**config.mk**
```make
export PLATFORM = ihp-sg13g2
export DESIGN_NAME = pmod_input_filter
export DESIGN_NICKNAME = d
export VERILOG_FILES = /design/src/rtl/pmod_input_filter_pkg.sv /design/src/rtl/pmod_filter_bit.sv /design/src/rtl/pmod_input_filter.sv
export SDC_FILE = /design/constraint.sdc
export NUM_CORES = 1
export LEC_CHECK = 0
export ABC_AREA = 1
export BUFFER_PORTS_ARGS = -buffer_cell sg13g2_buf_4
export CORE_ASPECT_RATIO = 0.7
export CORE_MARGIN = 20
export CORE_UTILIZATION = 47
export DETAILED_ROUTE_END_ITERATION = 8
export PLACE_DENSITY = 0.66
export REMOVE_ABC_BUFFERS = 1
export SKIP_LAST_GASP = 1
export SYNTH_ARGS = -nofsm -noshare
export SYNTH_HDL_FRONTEND = slang
export SYNTH_SLANG_ARGS = --single-unit
export TNS_END_PERCENT = 50
```
**constraint.sdc**
```tcl
create_clock -name clk_125mhz -period 5.92 [get_ports clk_125mhz]
set_clock_uncertainty 0.2 [all_clocks]
set_input_delay 0.592 -clock clk_125mhz [delete_from_list [all_inputs] [get_ports clk_125mhz]]
set_output_delay 0.592 -clock clk_125mhz [all_outputs]
set_load 0.02 [all_outputs]
```
**src/rtl/pmod_input_filter_pkg.sv**
```systemverilog
`default_nettype none
// ============================================================================
// Module      : pmod_input_filter_pkg
// Description : Shared constants and a saturating-add helper for the PMOD
//               input conditioning stage.
// Revision    : 1.0 - initial release
// ============================================================================
package pmod_input_filter_pkg;

  // 10 us acceptance window at 125 MHz
  localparam int FILT_CYCLES_10US = 1250;

  // Ceiling of the diagnostic glitch counter
  localparam logic [15:0] GLITCH_MAX = 16'hFFFF;

  // Width of the per-bit rise/fall stretch counter (covers any legal STRETCH)
  localparam int STRETCH_W = 16;

  // 16-bit add that clamps at GLITCH_MAX instead of wrapping
  function automatic logic [15:0] sat_add16(input logic [15:0] a, input logic [15:0] b);
    logic [16:0] sum;
    sum = {1'b0, a} + {1'b0, b};
    return sum[16] ? GLITCH_MAX : sum[15:0];
  endfunction

endpackage
`default_nettype wire

```
**src/rtl/pmod_filter_bit.sv**
```systemverilog
`default_nettype none
// ============================================================================
// Module      : pmod_filter_bit
// Description : One pin of the input filter: 2-flop synchroniser, persistence
//               counter, debounced level, stretched rise/fall flags and a
//               reject strobe for the glitch statistics.
// Revision    : 1.0 - initial release
// ============================================================================
module pmod_filter_bit
  import pmod_input_filter_pkg::*;
#(
  parameter int   FILT_CYCLES = FILT_CYCLES_10US,
  parameter int   CNT_W       = 11,
  parameter int   STRETCH     = 2,
  parameter logic INIT        = 1'b0
) (
  input  logic clk_125mhz,
  input  logic reset,
  input  logic din,
  output logic dout,
  output logic rise,
  output logic fall,
  output logic reject
);

  logic                 sync1;
  logic                 sync2;
  logic [CNT_W-1:0]     cnt;
  logic [STRETCH_W-1:0] stretch_cnt;
  logic                 pulse_up;

  logic pending;
  logic differs;
  logic accept;

  // cnt != 0 is the PEND state; cnt == 0 is STABLE
  assign pending = (cnt != '0);
  assign differs = (sync2 != dout);
  assign accept  = differs && (cnt == CNT_W'(FILT_CYCLES - 1));
  // The new level collapsed back before reaching the acceptance count
  assign reject  = pending && !differs;

  // Two-stage synchroniser for the asynchronous pin
  always_ff @(posedge clk_125mhz or posedge reset) begin
    if (reset) begin
      sync1 <= INIT;
      sync2 <= INIT;
    end else begin
      sync1 <= din;
      sync2 <= sync1;
    end
  end

  // Persistence counter and debounced level
  always_ff @(posedge clk_125mhz or posedge reset) begin
    if (reset) begin
      cnt  <= '0;
      dout <= INIT;
    end else if (accept) begin
      cnt  <= '0;
      dout <= sync2;
    end else if (differs) begin
      cnt  <= cnt + CNT_W'(1);
    end else begin
      cnt  <= '0;
    end
  end

  // Stretch counter: holds the edge flag for STRETCH cycles after an accept
  always_ff @(posedge clk_125mhz or posedge reset) begin
    if (reset) begin
      stretch_cnt <= '0;
      pulse_up    <= 1'b0;
    end else if (accept) begin
      stretch_cnt <= STRETCH_W'(STRETCH);
      pulse_up    <= sync2;
    end else if (stretch_cnt != '0) begin
      stretch_cnt <= stretch_cnt - STRETCH_W'(1);
    end
  end

  assign rise = (stretch_cnt != '0) &&  pulse_up;
  assign fall = (stretch_cnt != '0) && !pulse_up;

endmodule
`default_nettype wire

```
**src/rtl/pmod_input_filter.sv**
```systemverilog
`default_nettype none
// ============================================================================
// Module      : pmod_input_filter
// Description : Synchronise and debounce WIDTH raw PMOD pins, produce clean
//               levels, stretched edge flags, an any-change flag and a
//               saturating count of rejected glitches.
//               Legal setup: FILT_CYCLES >= 4, 2**CNT_W > FILT_CYCLES,
//               2 <= STRETCH <= FILT_CYCLES.
// Revision    : 1.0 - initial release
// ============================================================================
module pmod_input_filter
  import pmod_input_filter_pkg::*;
#(
  parameter int   WIDTH       = 8,
  parameter int   FILT_CYCLES = FILT_CYCLES_10US,
  parameter int   CNT_W       = 11,
  parameter int   STRETCH     = 2,
  parameter logic INIT        = 1'b0
) (
  input  logic             clk_125mhz,
  input  logic             reset,
  input  logic [WIDTH-1:0] din,
  input  logic             glitch_clr,
  output logic [WIDTH-1:0] dout,
  output logic [WIDTH-1:0] rise,
  output logic [WIDTH-1:0] fall,
  output logic             changed,
  output logic [15:0]      glitch_cnt
);

  logic [WIDTH-1:0] rejects;
  logic [15:0]      reject_pop;

  for (genvar i = 0; i < WIDTH; i++) begin : g_bit
    pmod_filter_bit #(
      .FILT_CYCLES (FILT_CYCLES),
      .CNT_W       (CNT_W),
      .STRETCH     (STRETCH),
      .INIT        (INIT)
    ) u_bit (
      .clk_125mhz (clk_125mhz),
      .reset      (reset),
      .din        (din[i]),
      .dout       (dout[i]),
      .rise       (rise[i]),
      .fall       (fall[i]),
      .reject     (rejects[i])
    );
  end

  // Number of bits rejecting a pending level this cycle
  always_comb begin
    reject_pop = '0;
    for (int i = 0; i < WIDTH; i++) begin
      reject_pop = reject_pop + 16'(rejects[i]);
    end
  end

  // Saturating glitch counter; a clear discards same-cycle increments
  always_ff @(posedge clk_125mhz or posedge reset) begin
    if (reset) begin
      glitch_cnt <= '0;
    end else if (glitch_clr) begin
      glitch_cnt <= '0;
    end else begin
      glitch_cnt <= sat_add16(glitch_cnt, reject_pop);
    end
  end

  assign changed = |(rise | fall);

endmodule
`default_nettype wire

```
==> flow_summary.yaml, run 1 <==
setup_path:
  worstPathRequired_ps: 5880
  cp_max_fo: 7
  startpoint_type: "register"
  cp.arrival_ps: 3650
  rr_startpoint: "g_bit[0].u_bit.cnt[9]"
  cp-startpoint: "g_bit[0].u_bit.cnt[9]"
  endpoint_kind: "register"
  crit_type: "reg2reg"
grt:
  antenna_found_initial: 0
  grt_pass1_vias: 9536
  grt_use_total_pct: 6.783
  grt_pass1_wl_mm: 55.78
  overflow: 0
  grt_max_degree: 9
sta:
  post-route-period-util_pct: 62.26
  fmax_mhz: 271.3
  drv_fanout: 0
  fin_crit_ps: 3686
  rsz0062_at_grt: "false"
  setup_viol: 0
  setup_tns_ps: 0
  setup_slack_ps: 2234
  timing.final.max_slew_violations: 0
  tightest_slew_ps: 696.8
  hold_viol_final: 1
  maxSlewHeadroom_pct: 72.21
  whs_ps: -0.5668
logic_synthesis:
  synth_ff_type: "dfrbpq_1"
  ys_types: 32
  syn_area_um2: 22120
  yosysSeqAreaShare_pct: 56.69
  synth-seq-cells: 256
  avgSynthCellArea_um2: 15.28
  yosysWarnings: 1
  synth_cells: 1448
cts:
  htree_levels: 3
  clock_sinks: 256
  postCtsSetupRepairBufs: 0
  clk_pin_slew_ps: 30
  cts_buffers: 41
  clk_latency_ps: 290
  clock-root-buffer: "buf_8"
  clockBufferDepth: 3
  cts_tree: "built"
pwr:
  comb_power_share_pct: 3.8
  power_density_nw_per_um2: 158.5
  p_leak_nw: 1471
  p_total_mw: 3.916
  internal-power_mw: 3.322
  seqPwrFrac_pct: 60.9
  peakVddDrop_uv: 2021
  p_switching_mw: 0.5929
  clock_power_share_pct: 35.3
  switching_share_pct: 15.14
min_path:
  hp-start: "g_bit[5].u_bit.sync1"
  hp-class: "reg2reg"
detailed_routing:
  viasPerCell: 5.883
  wire_per_inst_um: 21.54
  drtPass1Iterations: 4
  route.detailed.drc: 0
  wirelength_mm: 33.67
  drtIter0Drc: 319
  num_vias: 9195
  antenna_left: 0
cells_and_area:
  fillers: 2513
  area_growth_pct: 11.69
  drive_gt1_share_pct: 7.678
  stdcell_area_um2: 24710
  n_antenna_cell: 0
  nNetsFinal: 1576
placement:
  place_congestion: 0.4737
  dpl_cell_area_um2: 22960
  place_hpwl_mm: 25.41
  dp_slack_ps: 2254
  io_buffer_count: 51
floorplan:
  dieHeight_um: 221.5
  start_util_pct: 48.13
  pin_count: 52
  die-area_um2: 66300
  fp-row-count: 47
  die-width_um: 299.3
  core_area_um2: 45960
  nWellTaps: 0
status:
  status: "finished, violations left"
  violations: "hold timing"
job:
  max_cap_viol_count: 0
==> power groups by stage <==
stage,registers (mW),clock network [mW],logic [mW]
6_report,2.38,1.38,0.150
2_1_floorplan,2.43,0,0.0981
4_1_cts,2.38,1.41,0.153
5_1_grt,2.38,1.46,0.167
3_5_place_dp,2.40,0,0.150
3_3_place_gp,2.40,0,0.147
==> kinds of logic (layout without fill, tap and decap cells) <==
logic type / after synthesis / after routing / share of synthesized area [%]
buf+inv: 300 / 415 / 7.841
compound gates: 146 / 146 / 6.627
mux: 1 / 1 / 0.08201
simple gates: 707 / 707 / 26.27
xor+xnor: 38 / 38 / 2.493
flops: 256 / 256 / 56.69
==> cell type report <==
class / instances / area [um^2] / share of cell area [%]
timing repair buffer: 111 / 1221 / 4.942
clock buffer: 41 / 1664 / 6.734
sequential: 256 / 12540 / 50.76
inverter: 263 / 1435 / 5.808
multi-input combinational: 892 / 7847 / 31.76
==> repair_timing <==
action / in CTS / in global routing
hold buffers: 5 / 0
hold endpoints to repair: 5 / 0
resized for setup: 0 / 0
==> cells in the mapped netlist, types with 2 or more instances <==
cell type  count  area, um^2
nor4_1        22       239.5
nand4_1        7       76.20
inv_2          2       14.52
buf_1         34       246.8
nor2_2         3       32.66
o21ai_1       32       290.3
nor3_2         2       32.66
inv_1        261        1421
nor3_1       146        1325
nor2b_1       18       163.3
a221oi_1      16       232.2
a21oi_1       88       798.3
nand2_2        9       97.98
buf_4          2       29.03
nand2_1      166        1205
a21oi_2       10       145.2
xnor2_1       25       362.9
nor2_1       259        1880
nand2b_1      16       145.2
xor2_1        13       188.7
and2_1         6       54.43
nand3b_1      13       165.1
dfrbpq_1     256       12540
or3_1          2       25.40
nand3_1       33       299.4
==> metrics by stage <==
stage / utilization [%] / std cells
final: 53.76 / 1563
after global routing: 53.76 / 1563
after CTS: 53.76 / 1563
after detailed placement: 49.96 / 1517
after global placement: 49.96 / 1517
after floorplan: - / 1411
==> layer usage <==
metal	global-route usage, %	wire (um)
Metal2	15.81	17520
Metal3	11.75	15680
Metal4	0	474
Metal5	0	0
==> registers in the layout, indices dropped and copies added, names as in the netlist <==
name,cells
g_bit.u_bit.dout,6
glitch_cnt,16
g_bit.u_bit.sync2,8
g_bit.u_bit.sync1,8
g_bit.u_bit.cnt,88
g_bit.u_bit.stretch_cnt,128
g_bit.u_bit.pulse_up,2
==> placed cells by master, fill, tap and decap left out <==
master	count
inv_1	261
nor2_1	259
dfrbpq_1	256
nand2_1	166
nor3_1	146
a21oi_1	88
buf_1	55
buf_4	51
nand3_1	33
o21ai_1	32
buf_16	32
xnor2_1	25
nor4_1	22
nor2b_1	18
nand2b_1	16
a221oi_1	16
xor2_1	13
nand3b_1	13
a21oi_2	10
nand2_2	9
buf_8	9
nand4_1	7
and2_1	6
dlygate4sd3_1	5
nor2_2	3
inv_2	2
or3_1	2
nor3_2	2
or2_1	1
and3_1	1
nor4_2	1
and4_1	1
nor2b_2	1
mux2_1	1
==> worst max-delay path, stage by stage (launching register included) <==
cell	delay (ps)
dfrbpq_1	180
nor2_1	70
and2_1	130
nand2_1	120
nand3_1	110
nand2_1	100
nand2_1	50
nand3_1	130
nand3_1	90
nand3_1	150
nand2_2	70
nand2_2	70
inv_2	50
nor2_2	40
xor2_1	120
o21ai_1	190
nand2_2	90
nand2_2	50
nand2_2	50
nand2_2	50
nand3_1	190
nor3_2	180
nand3_1	190
nor3_2	180
nand3_1	370
buf_1	260
a21oi_2	80
==> path summary, 6_finish.rpt <==
kind / endpoint / slack, ps / cells past startpoint
worst max-delay path: glitch_cnt[4] / 2230 / 26
worst min-delay path: g_bit[5].u_bit.sync2 / -0.6 / 0
worst max register to register: glitch_cnt[4] / 2230 / 26
worst min register to register: g_bit[5].u_bit.sync2 / -0.6 / 0
max in group asynchronous: g_bit[5].u_bit.stretch_cnt[11] / 3670 / 9
min in group asynchronous: g_bit[7].u_bit.sync2 / 320 / 2
No activity file was read; power rests on OpenSTA's default activity.
==> run 2, diff against run 1 <==
==> constraint.sdc (replaced) <==
create_clock -name clk_125mhz -period 3.6 [get_ports clk_125mhz]
set_clock_uncertainty 0.2 [all_clocks]
set_input_delay 0.36 -clock clk_125mhz [delete_from_list [all_inputs] [get_ports clk_125mhz]]
set_output_delay 0.36 -clock clk_125mhz [all_outputs]
set_load 0.02 [all_outputs]
==> run 2 against run 1 <==
Effect of this change:
- the run now ends clean
- global-route usage decreased by 0.087 points
- first-iteration DRC count increased by 13%
- setup slack got worse by 1800 ps
- clock-buffer cell count unchanged
- largest power group unchanged
==> flow_summary.yaml, run 2 (synthesis results as in run 1) <==
sta:
  tightest_slew_ps: 694.9
  whs_ps: 13.84
  drv_fanout: 0
  fmax_mhz: 314.2
  setup_tns_ps: 0
  timing.final.max_slew_violations: 0
  setup_viol: 0
  post-route-period-util_pct: 88.42
  fin_crit_ps: 3183
  hold_viol_final: 0
  setup_slack_ps: 417.0
  maxSlewHeadroom_pct: 72.29
setup_path:
  startpoint_type: "register"
  cp_max_fo: 8
  cp.arrival_ps: 3140
  worstPathRequired_ps: 3560
  endpoint_kind: "register"
  r2r_slack_ps: 420
  slowest_stage: "nand3_1"
  cp_common_cell: "nand2_2"
  rr_endpoint: "glitch_cnt[0]"
  critPathMaxStageDelay_ps: 190
  rr_startpoint: "g_bit[0].u_bit.cnt[8]"
  crit_type: "reg2reg"
  r2r_cells: 26
floorplan:
  die-area_um2: 66300
  core_area_um2: 45960
  die-width_um: 299.3
  dieHeight_um: 221.5
  pin_count: 52
  start_util_pct: 48.13
  nWellTaps: 0
  fp-row-count: 47
placement:
  place_congestion: 0.4747
  dp_slack_ps: 184.4
  dpl.cell_count: 1520
  io_buffer_count: 51
  dpl_cell_area_um2: 22990
  place_hpwl_mm: 25.18
cells_and_area:
  fin_cells: 1588
  stdcell_area_um2: 25000
  layout_commonest_cell: "inv_1"
  largest_reg_flops: 128
  drive_gt1_share_pct: 7.935
  fillers: 2533
  top_register: "g_bit.u_bit.stretch_cnt"
  n_antenna_cell: 0
  nNetsFinal: 1601
  fin_util_pct: 54.39
  layout_common_cells: "inv_1, nor2_1, dfrbpq_1, nand2_1, nor3_1"
  top_regs: "g_bit.u_bit.stretch_cnt: 128 flops, g_bit.u_bit.cnt: 88 flops, glitch_cnt: 16 flops"
  area_growth_pct: 13.01
detailed_routing:
  wire_per_inst_um: 21.02
  num_vias: 9180
  wl_metal4_um: 581
  route.detailed.drc: 0
  wl_metal2_mm: 17.37
  drtIter0Drc: 359
  antenna_left: 0
  wirelength_mm: 33.38
  viasPerCell: 5.781
  metal3_length_mm: 15.42
  drtPass1Iterations: 5
cts:
  clk_pin_slew_ps: 20
  cts_buffers: 41
  htree_levels: 3
  cts_tree: "built"
  clk_latency_ps: 290
  clock_sinks: 256
  clock-root-buffer: "buf_8"
  clockBufferDepth: 3
grt:
  grt_max_degree: 9
  grt_use_total_pct: 6.697
  antenna_found_initial: 0
  overflow: 0
  grt_pass1_vias: 9458
  grt_pass1_wl_mm: 55.36
pwr:
  p_leak_nw: 1446
  power_density_nw_per_um2: 257.7
  p_total_mw: 6.442
  peakVddDrop_uv: 3043
status:
  status: "finished clean"
min_path:
  hp-class: "reg2reg"
  hp-start: "g_bit[4].u_bit.sync1"
  whs_endpoint: "g_bit[4].u_bit.sync2"
  hold_depth: 0
job:
  max_cap_viol_count: 0
==> run 2: cell count changes in the layout (fill, tap and decap cells not counted), sizes merged <==
cell / delta
buf: +15
dlygate4sd3: +10
==> run 2: report_power, final <==
group / switching (mW) / internal [mW]
Clock: 0.792 / 1.47
Sequential: 0.0230 / 3.90
Combinational: 0.155 / 0.102
==> run 2: repair_timing <==
action | CTS | global route
setup buffers | 0 | 12
hold buffers | 15 | 0
endpoints found under the hold margin | 16 | 0
resized for setup | 0 | 5
setup endpoints to repair | 0 | 16
==> run 2: cell type report <==
class	count	area, um^2	area share (%)
Clock buffer	41	1664	6.655
Inverter	263	1437	5.748
Multi-Input combinational cell	892	7862	31.45
Sequential cell	256	12540	50.16
Timing Repair Buffer	136	1497	5.987
==> run 2: worst max path at each step <==
stage / slack (ps) / to / start / cells after the start
after floorplan: -1490 / g_bit[0].u_bit.cnt[0] / reset / 1
after global placement: 460 / glitch_cnt[14] / g_bit[0].u_bit.cnt[7] / 27
after detailed placement: 180 / glitch_cnt[14] / g_bit[4].u_bit.dout / 23
after CTS: 190 / glitch_cnt[0] / g_bit[4].u_bit.dout / 23
after global routing: -1 / changed / g_bit[4].u_bit.stretch_cnt[1] / 23
final: 420 / glitch_cnt[0] / g_bit[0].u_bit.cnt[8] / 26
==> run 2: metal layers <==
layer / vias to the layer above / part of all wire [%] / track usage [%]
Metal1: 5080 / - / -
Metal2: 4003 / 52 / 15.74
Metal3: 97 / 46 / 11.42
Metal4: 0 / 1.7 / 0.09889
Metal5: - / 0 / 0
==> run 2: critical path: cells and delay by family, from the launching register on <==
kind | cells | cell delay [ps]
and+or+nand+nor | 21 | 2090
DFF | 1 | 180
AOI/OAI and AO/OA | 2 | 240
buffers and inverters | 2 | 220
xor gates and xnor gates | 1 | 120
==> run 3, diff against run 2 <==
--- a/config.mk
+++ b/config.mk
@@ -6,12 +6,11 @@
 export NUM_CORES = 1
 export LEC_CHECK = 0
 export ABC_AREA = 1
-export BUFFER_PORTS_ARGS = -buffer_cell sg13g2_buf_4
 export CORE_ASPECT_RATIO = 0.7
 export CORE_MARGIN = 20
 export CORE_UTILIZATION = 47
 export DETAILED_ROUTE_END_ITERATION = 8
-export PLACE_DENSITY = 0.66
+export DONT_BUFFER_PORTS = 1
 export REMOVE_ABC_BUFFERS = 1
 export SKIP_LAST_GASP = 1
 export SYNTH_ARGS = -nofsm -noshare
==> run 3 against run 2 <==
Effect of this change:
- the run now ends with hold timing unresolved
- die area unchanged
- sequential share of layout area up 1.7 points
- combinational power is 14% lower
- wire length down 3.1%
- flip-flop and latch count did not move
- clock-buffer cell count stayed put
- largest power group unchanged
- first-iteration DRC count fell by 15%
- sequential power hardly changed
- design area is 3.2% lower
==> flow_summary.yaml, run 3 (synthesis results as in run 1) <==
min_path:
  hp-class: "reg2reg"
  hold_depth: 0
  hp-start: "g_bit[3].u_bit.sync1"
  whs_endpoint: "g_bit[3].u_bit.sync2"
pwr:
  peakVddDrop_uv: 5717
  switching_share_pct: 15.10
  power_density_nw_per_um2: 265.3
  seqPwrFrac_pct: 61.2
  p_switching_mw: 0.9696
  internal-power_mw: 5.450
  comb_power_share_pct: 3.5
  p_leak_nw: 1487
  clock_power_share_pct: 35.3
setup_path:
  critPathMaxStageDelay_ps: 270
  worstPathRequired_ps: 3570
  path_buf_inv: 4
  cp-startpoint: "g_bit[2].u_bit.dout"
  endpoint_kind: "register"
  rr_endpoint: "glitch_cnt[10]"
  slowest_stage: "dfrbpq_1"
  rr_startpoint: "g_bit[2].u_bit.dout"
  cp.arrival_ps: 3260
  startpoint_type: "register"
  r2r_cells: 26
  critPathTopFamily: "simple AND/OR/NAND/NOR gates"
  cp_common_cell: "nand2_2"
  crit_type: "reg2reg"
  r2r_slack_ps: 310
  cp_max_fo: 4
cts:
  clk_latency_ps: 300
  htree_levels: 3
  clk_pin_slew_ps: 20
  cts_tree: "built"
  clock-root-buffer: "buf_8"
  clock_sinks: 256
  clockBufferDepth: 3
  cts_buffers: 41
cells_and_area:
  n_antenna_cell: 0
  layout_commonest_cell: "inv_1"
  layout_common_cells: "inv_1, nor2_1, dfrbpq_1, nand2_1, nor3_1"
  top_register: "g_bit.u_bit.stretch_cnt"
  top_regs: "g_bit.u_bit.stretch_cnt: 128 flops, g_bit.u_bit.cnt: 88 flops, glitch_cnt: 16 flops"
  fillers: 2551
  largest_reg_flops: 128
  drive_gt1_share_pct: 4.899
  area_growth_pct: 9.383
  nNetsFinal: 1544
job:
  max_cap_viol_count: 0
floorplan:
  die-area_um2: 66300
  pin_count: 52
  dieHeight_um: 221.5
  die-width_um: 299.3
  nWellTaps: 0
  start_util_pct: 48.13
  core_area_um2: 45960
  fp-row-count: 47
sta:
  setup_slack_ps: 305.3
  drv_fanout: 0
  tightest_slew_ps: 659.3
  fin_crit_ps: 3295
  timing.final.max_slew_violations: 0
  maxSlewHeadroom_pct: 73.71
  fmax_mhz: 303.5
  whs_ps: -3.128
  post-route-period-util_pct: 91.52
  rsz0062_at_grt: "true"
  setup_tns_ps: 0
  hold_viol_final: 3
  setup_viol: 0
detailed_routing:
  drtPass1Iterations: 4
  antenna_left: 0
  drtIter0Drc: 305
  wl_metal2_mm: 17.03
  viasPerCell: 5.939
  wire_per_inst_um: 21.12
  route.detailed.drc: 0
  metal3_length_mm: 14.96
  wirelength_mm: 32.33
  num_vias: 9093
  wl_metal4_um: 344
grt:
  overflow: 0
  antenna_found_initial: 0
  grt_use_total_pct: 6.516
  grt_max_degree: 17
  grt_pass1_vias: 9268
  grt_pass1_wl_mm: 53.65
status:
  violations: "hold timing"
  status: "finished, violations left"
placement:
  place_hpwl_mm: 24.07
  io_buffer_count: 0
  dp_slack_ps: 163.0
  place_congestion: 0.4698
## run 3: worst register-to-register path, stage delays in order (launching register included)
cell,delay (ps)
dfrbpq_1,270
xnor2_1,230
inv_2,70
a21oi_1,110
nand3_1,150
nand3b_1,120
nand2_2,70
nand2_2,40
nand3_1,140
nand2_2,70
nand2_2,60
inv_2,50
nor2_2,30
xor2_1,110
o21ai_1,180
nand2_2,80
nand2_2,50
nand2_2,50
nand2_2,50
nand3_1,110
nor3_2,150
nand3_1,190
nor3_2,150
nand3_1,180
buf_1,110
buf_1,100
a21oi_2,60
## run 3: layout make-up
cell class              count  area [um^2]  area share (%)
multi-input cells         892         7862           32.49
clock buffers              41         1664           6.876
inverters                 263         1437           5.938
repair buffers             79        694.9           2.872
flip-flops and latches    256        12540           51.83
## run 3: worst max-delay path by stage
| stage | end | slack [ps] | cells past startpoint |
|---|---|---|---|
| 6_report | glitch_cnt[10] | 310 | 26 |
| 5_1_grt | changed | -90 | 22 |
| 4_1_cts | changed | 20 | 23 |
| 3_5_place_dp | glitch_cnt[0] | 160 | 25 |
| 3_3_place_gp | glitch_cnt[0] | 260 | 25 |
| 2_1_floorplan | g_bit[0].u_bit.cnt[0] | -1490 | 1 |
## run 3: power groups by stage
stage	logic, mW	registers (mW)	clock network [mW]
global placement	0.212	3.96	0
global route	0.251	3.93	2.41
CTS	0.224	3.93	2.30
detailed placement	0.211	3.96	0
finish	0.222	3.93	2.27
floorplan	0.161	4.00	0
## run 3: metrics by stage
step           cells  cell area, um^2  total power, mW  utilization, %
2_1_floorplan   1411            21820            4.157               -
3_3_place_gp    1468            22240            4.173           48.38
3_5_place_dp    1468            22240            4.173           48.38
4_1_cts         1522            24110            6.456           52.46
5_1_grt         1531            24200            6.593           52.65
6_report        1531            24200            6.421           52.65
## run 3: timing repair
action	in CTS	in global routing
gates resized for setup	0	5
setup buffers	0	7
hold buffers	13	0
hold endpoints to repair	28	0
setup endpoints to repair	0	12
## run 3: routing by layer
| layer | vias up | global-route usage (%) | part of all wire, % |
|---|---|---|---|
| Metal5 | - | 0 | 0 |
| Metal4 | 0 | 0 | 1.1 |
| Metal3 | 85 | 11.12 | 46 |
| Metal2 | 4043 | 15.41 | 53 |
| Metal1 | 4965 | - | - |
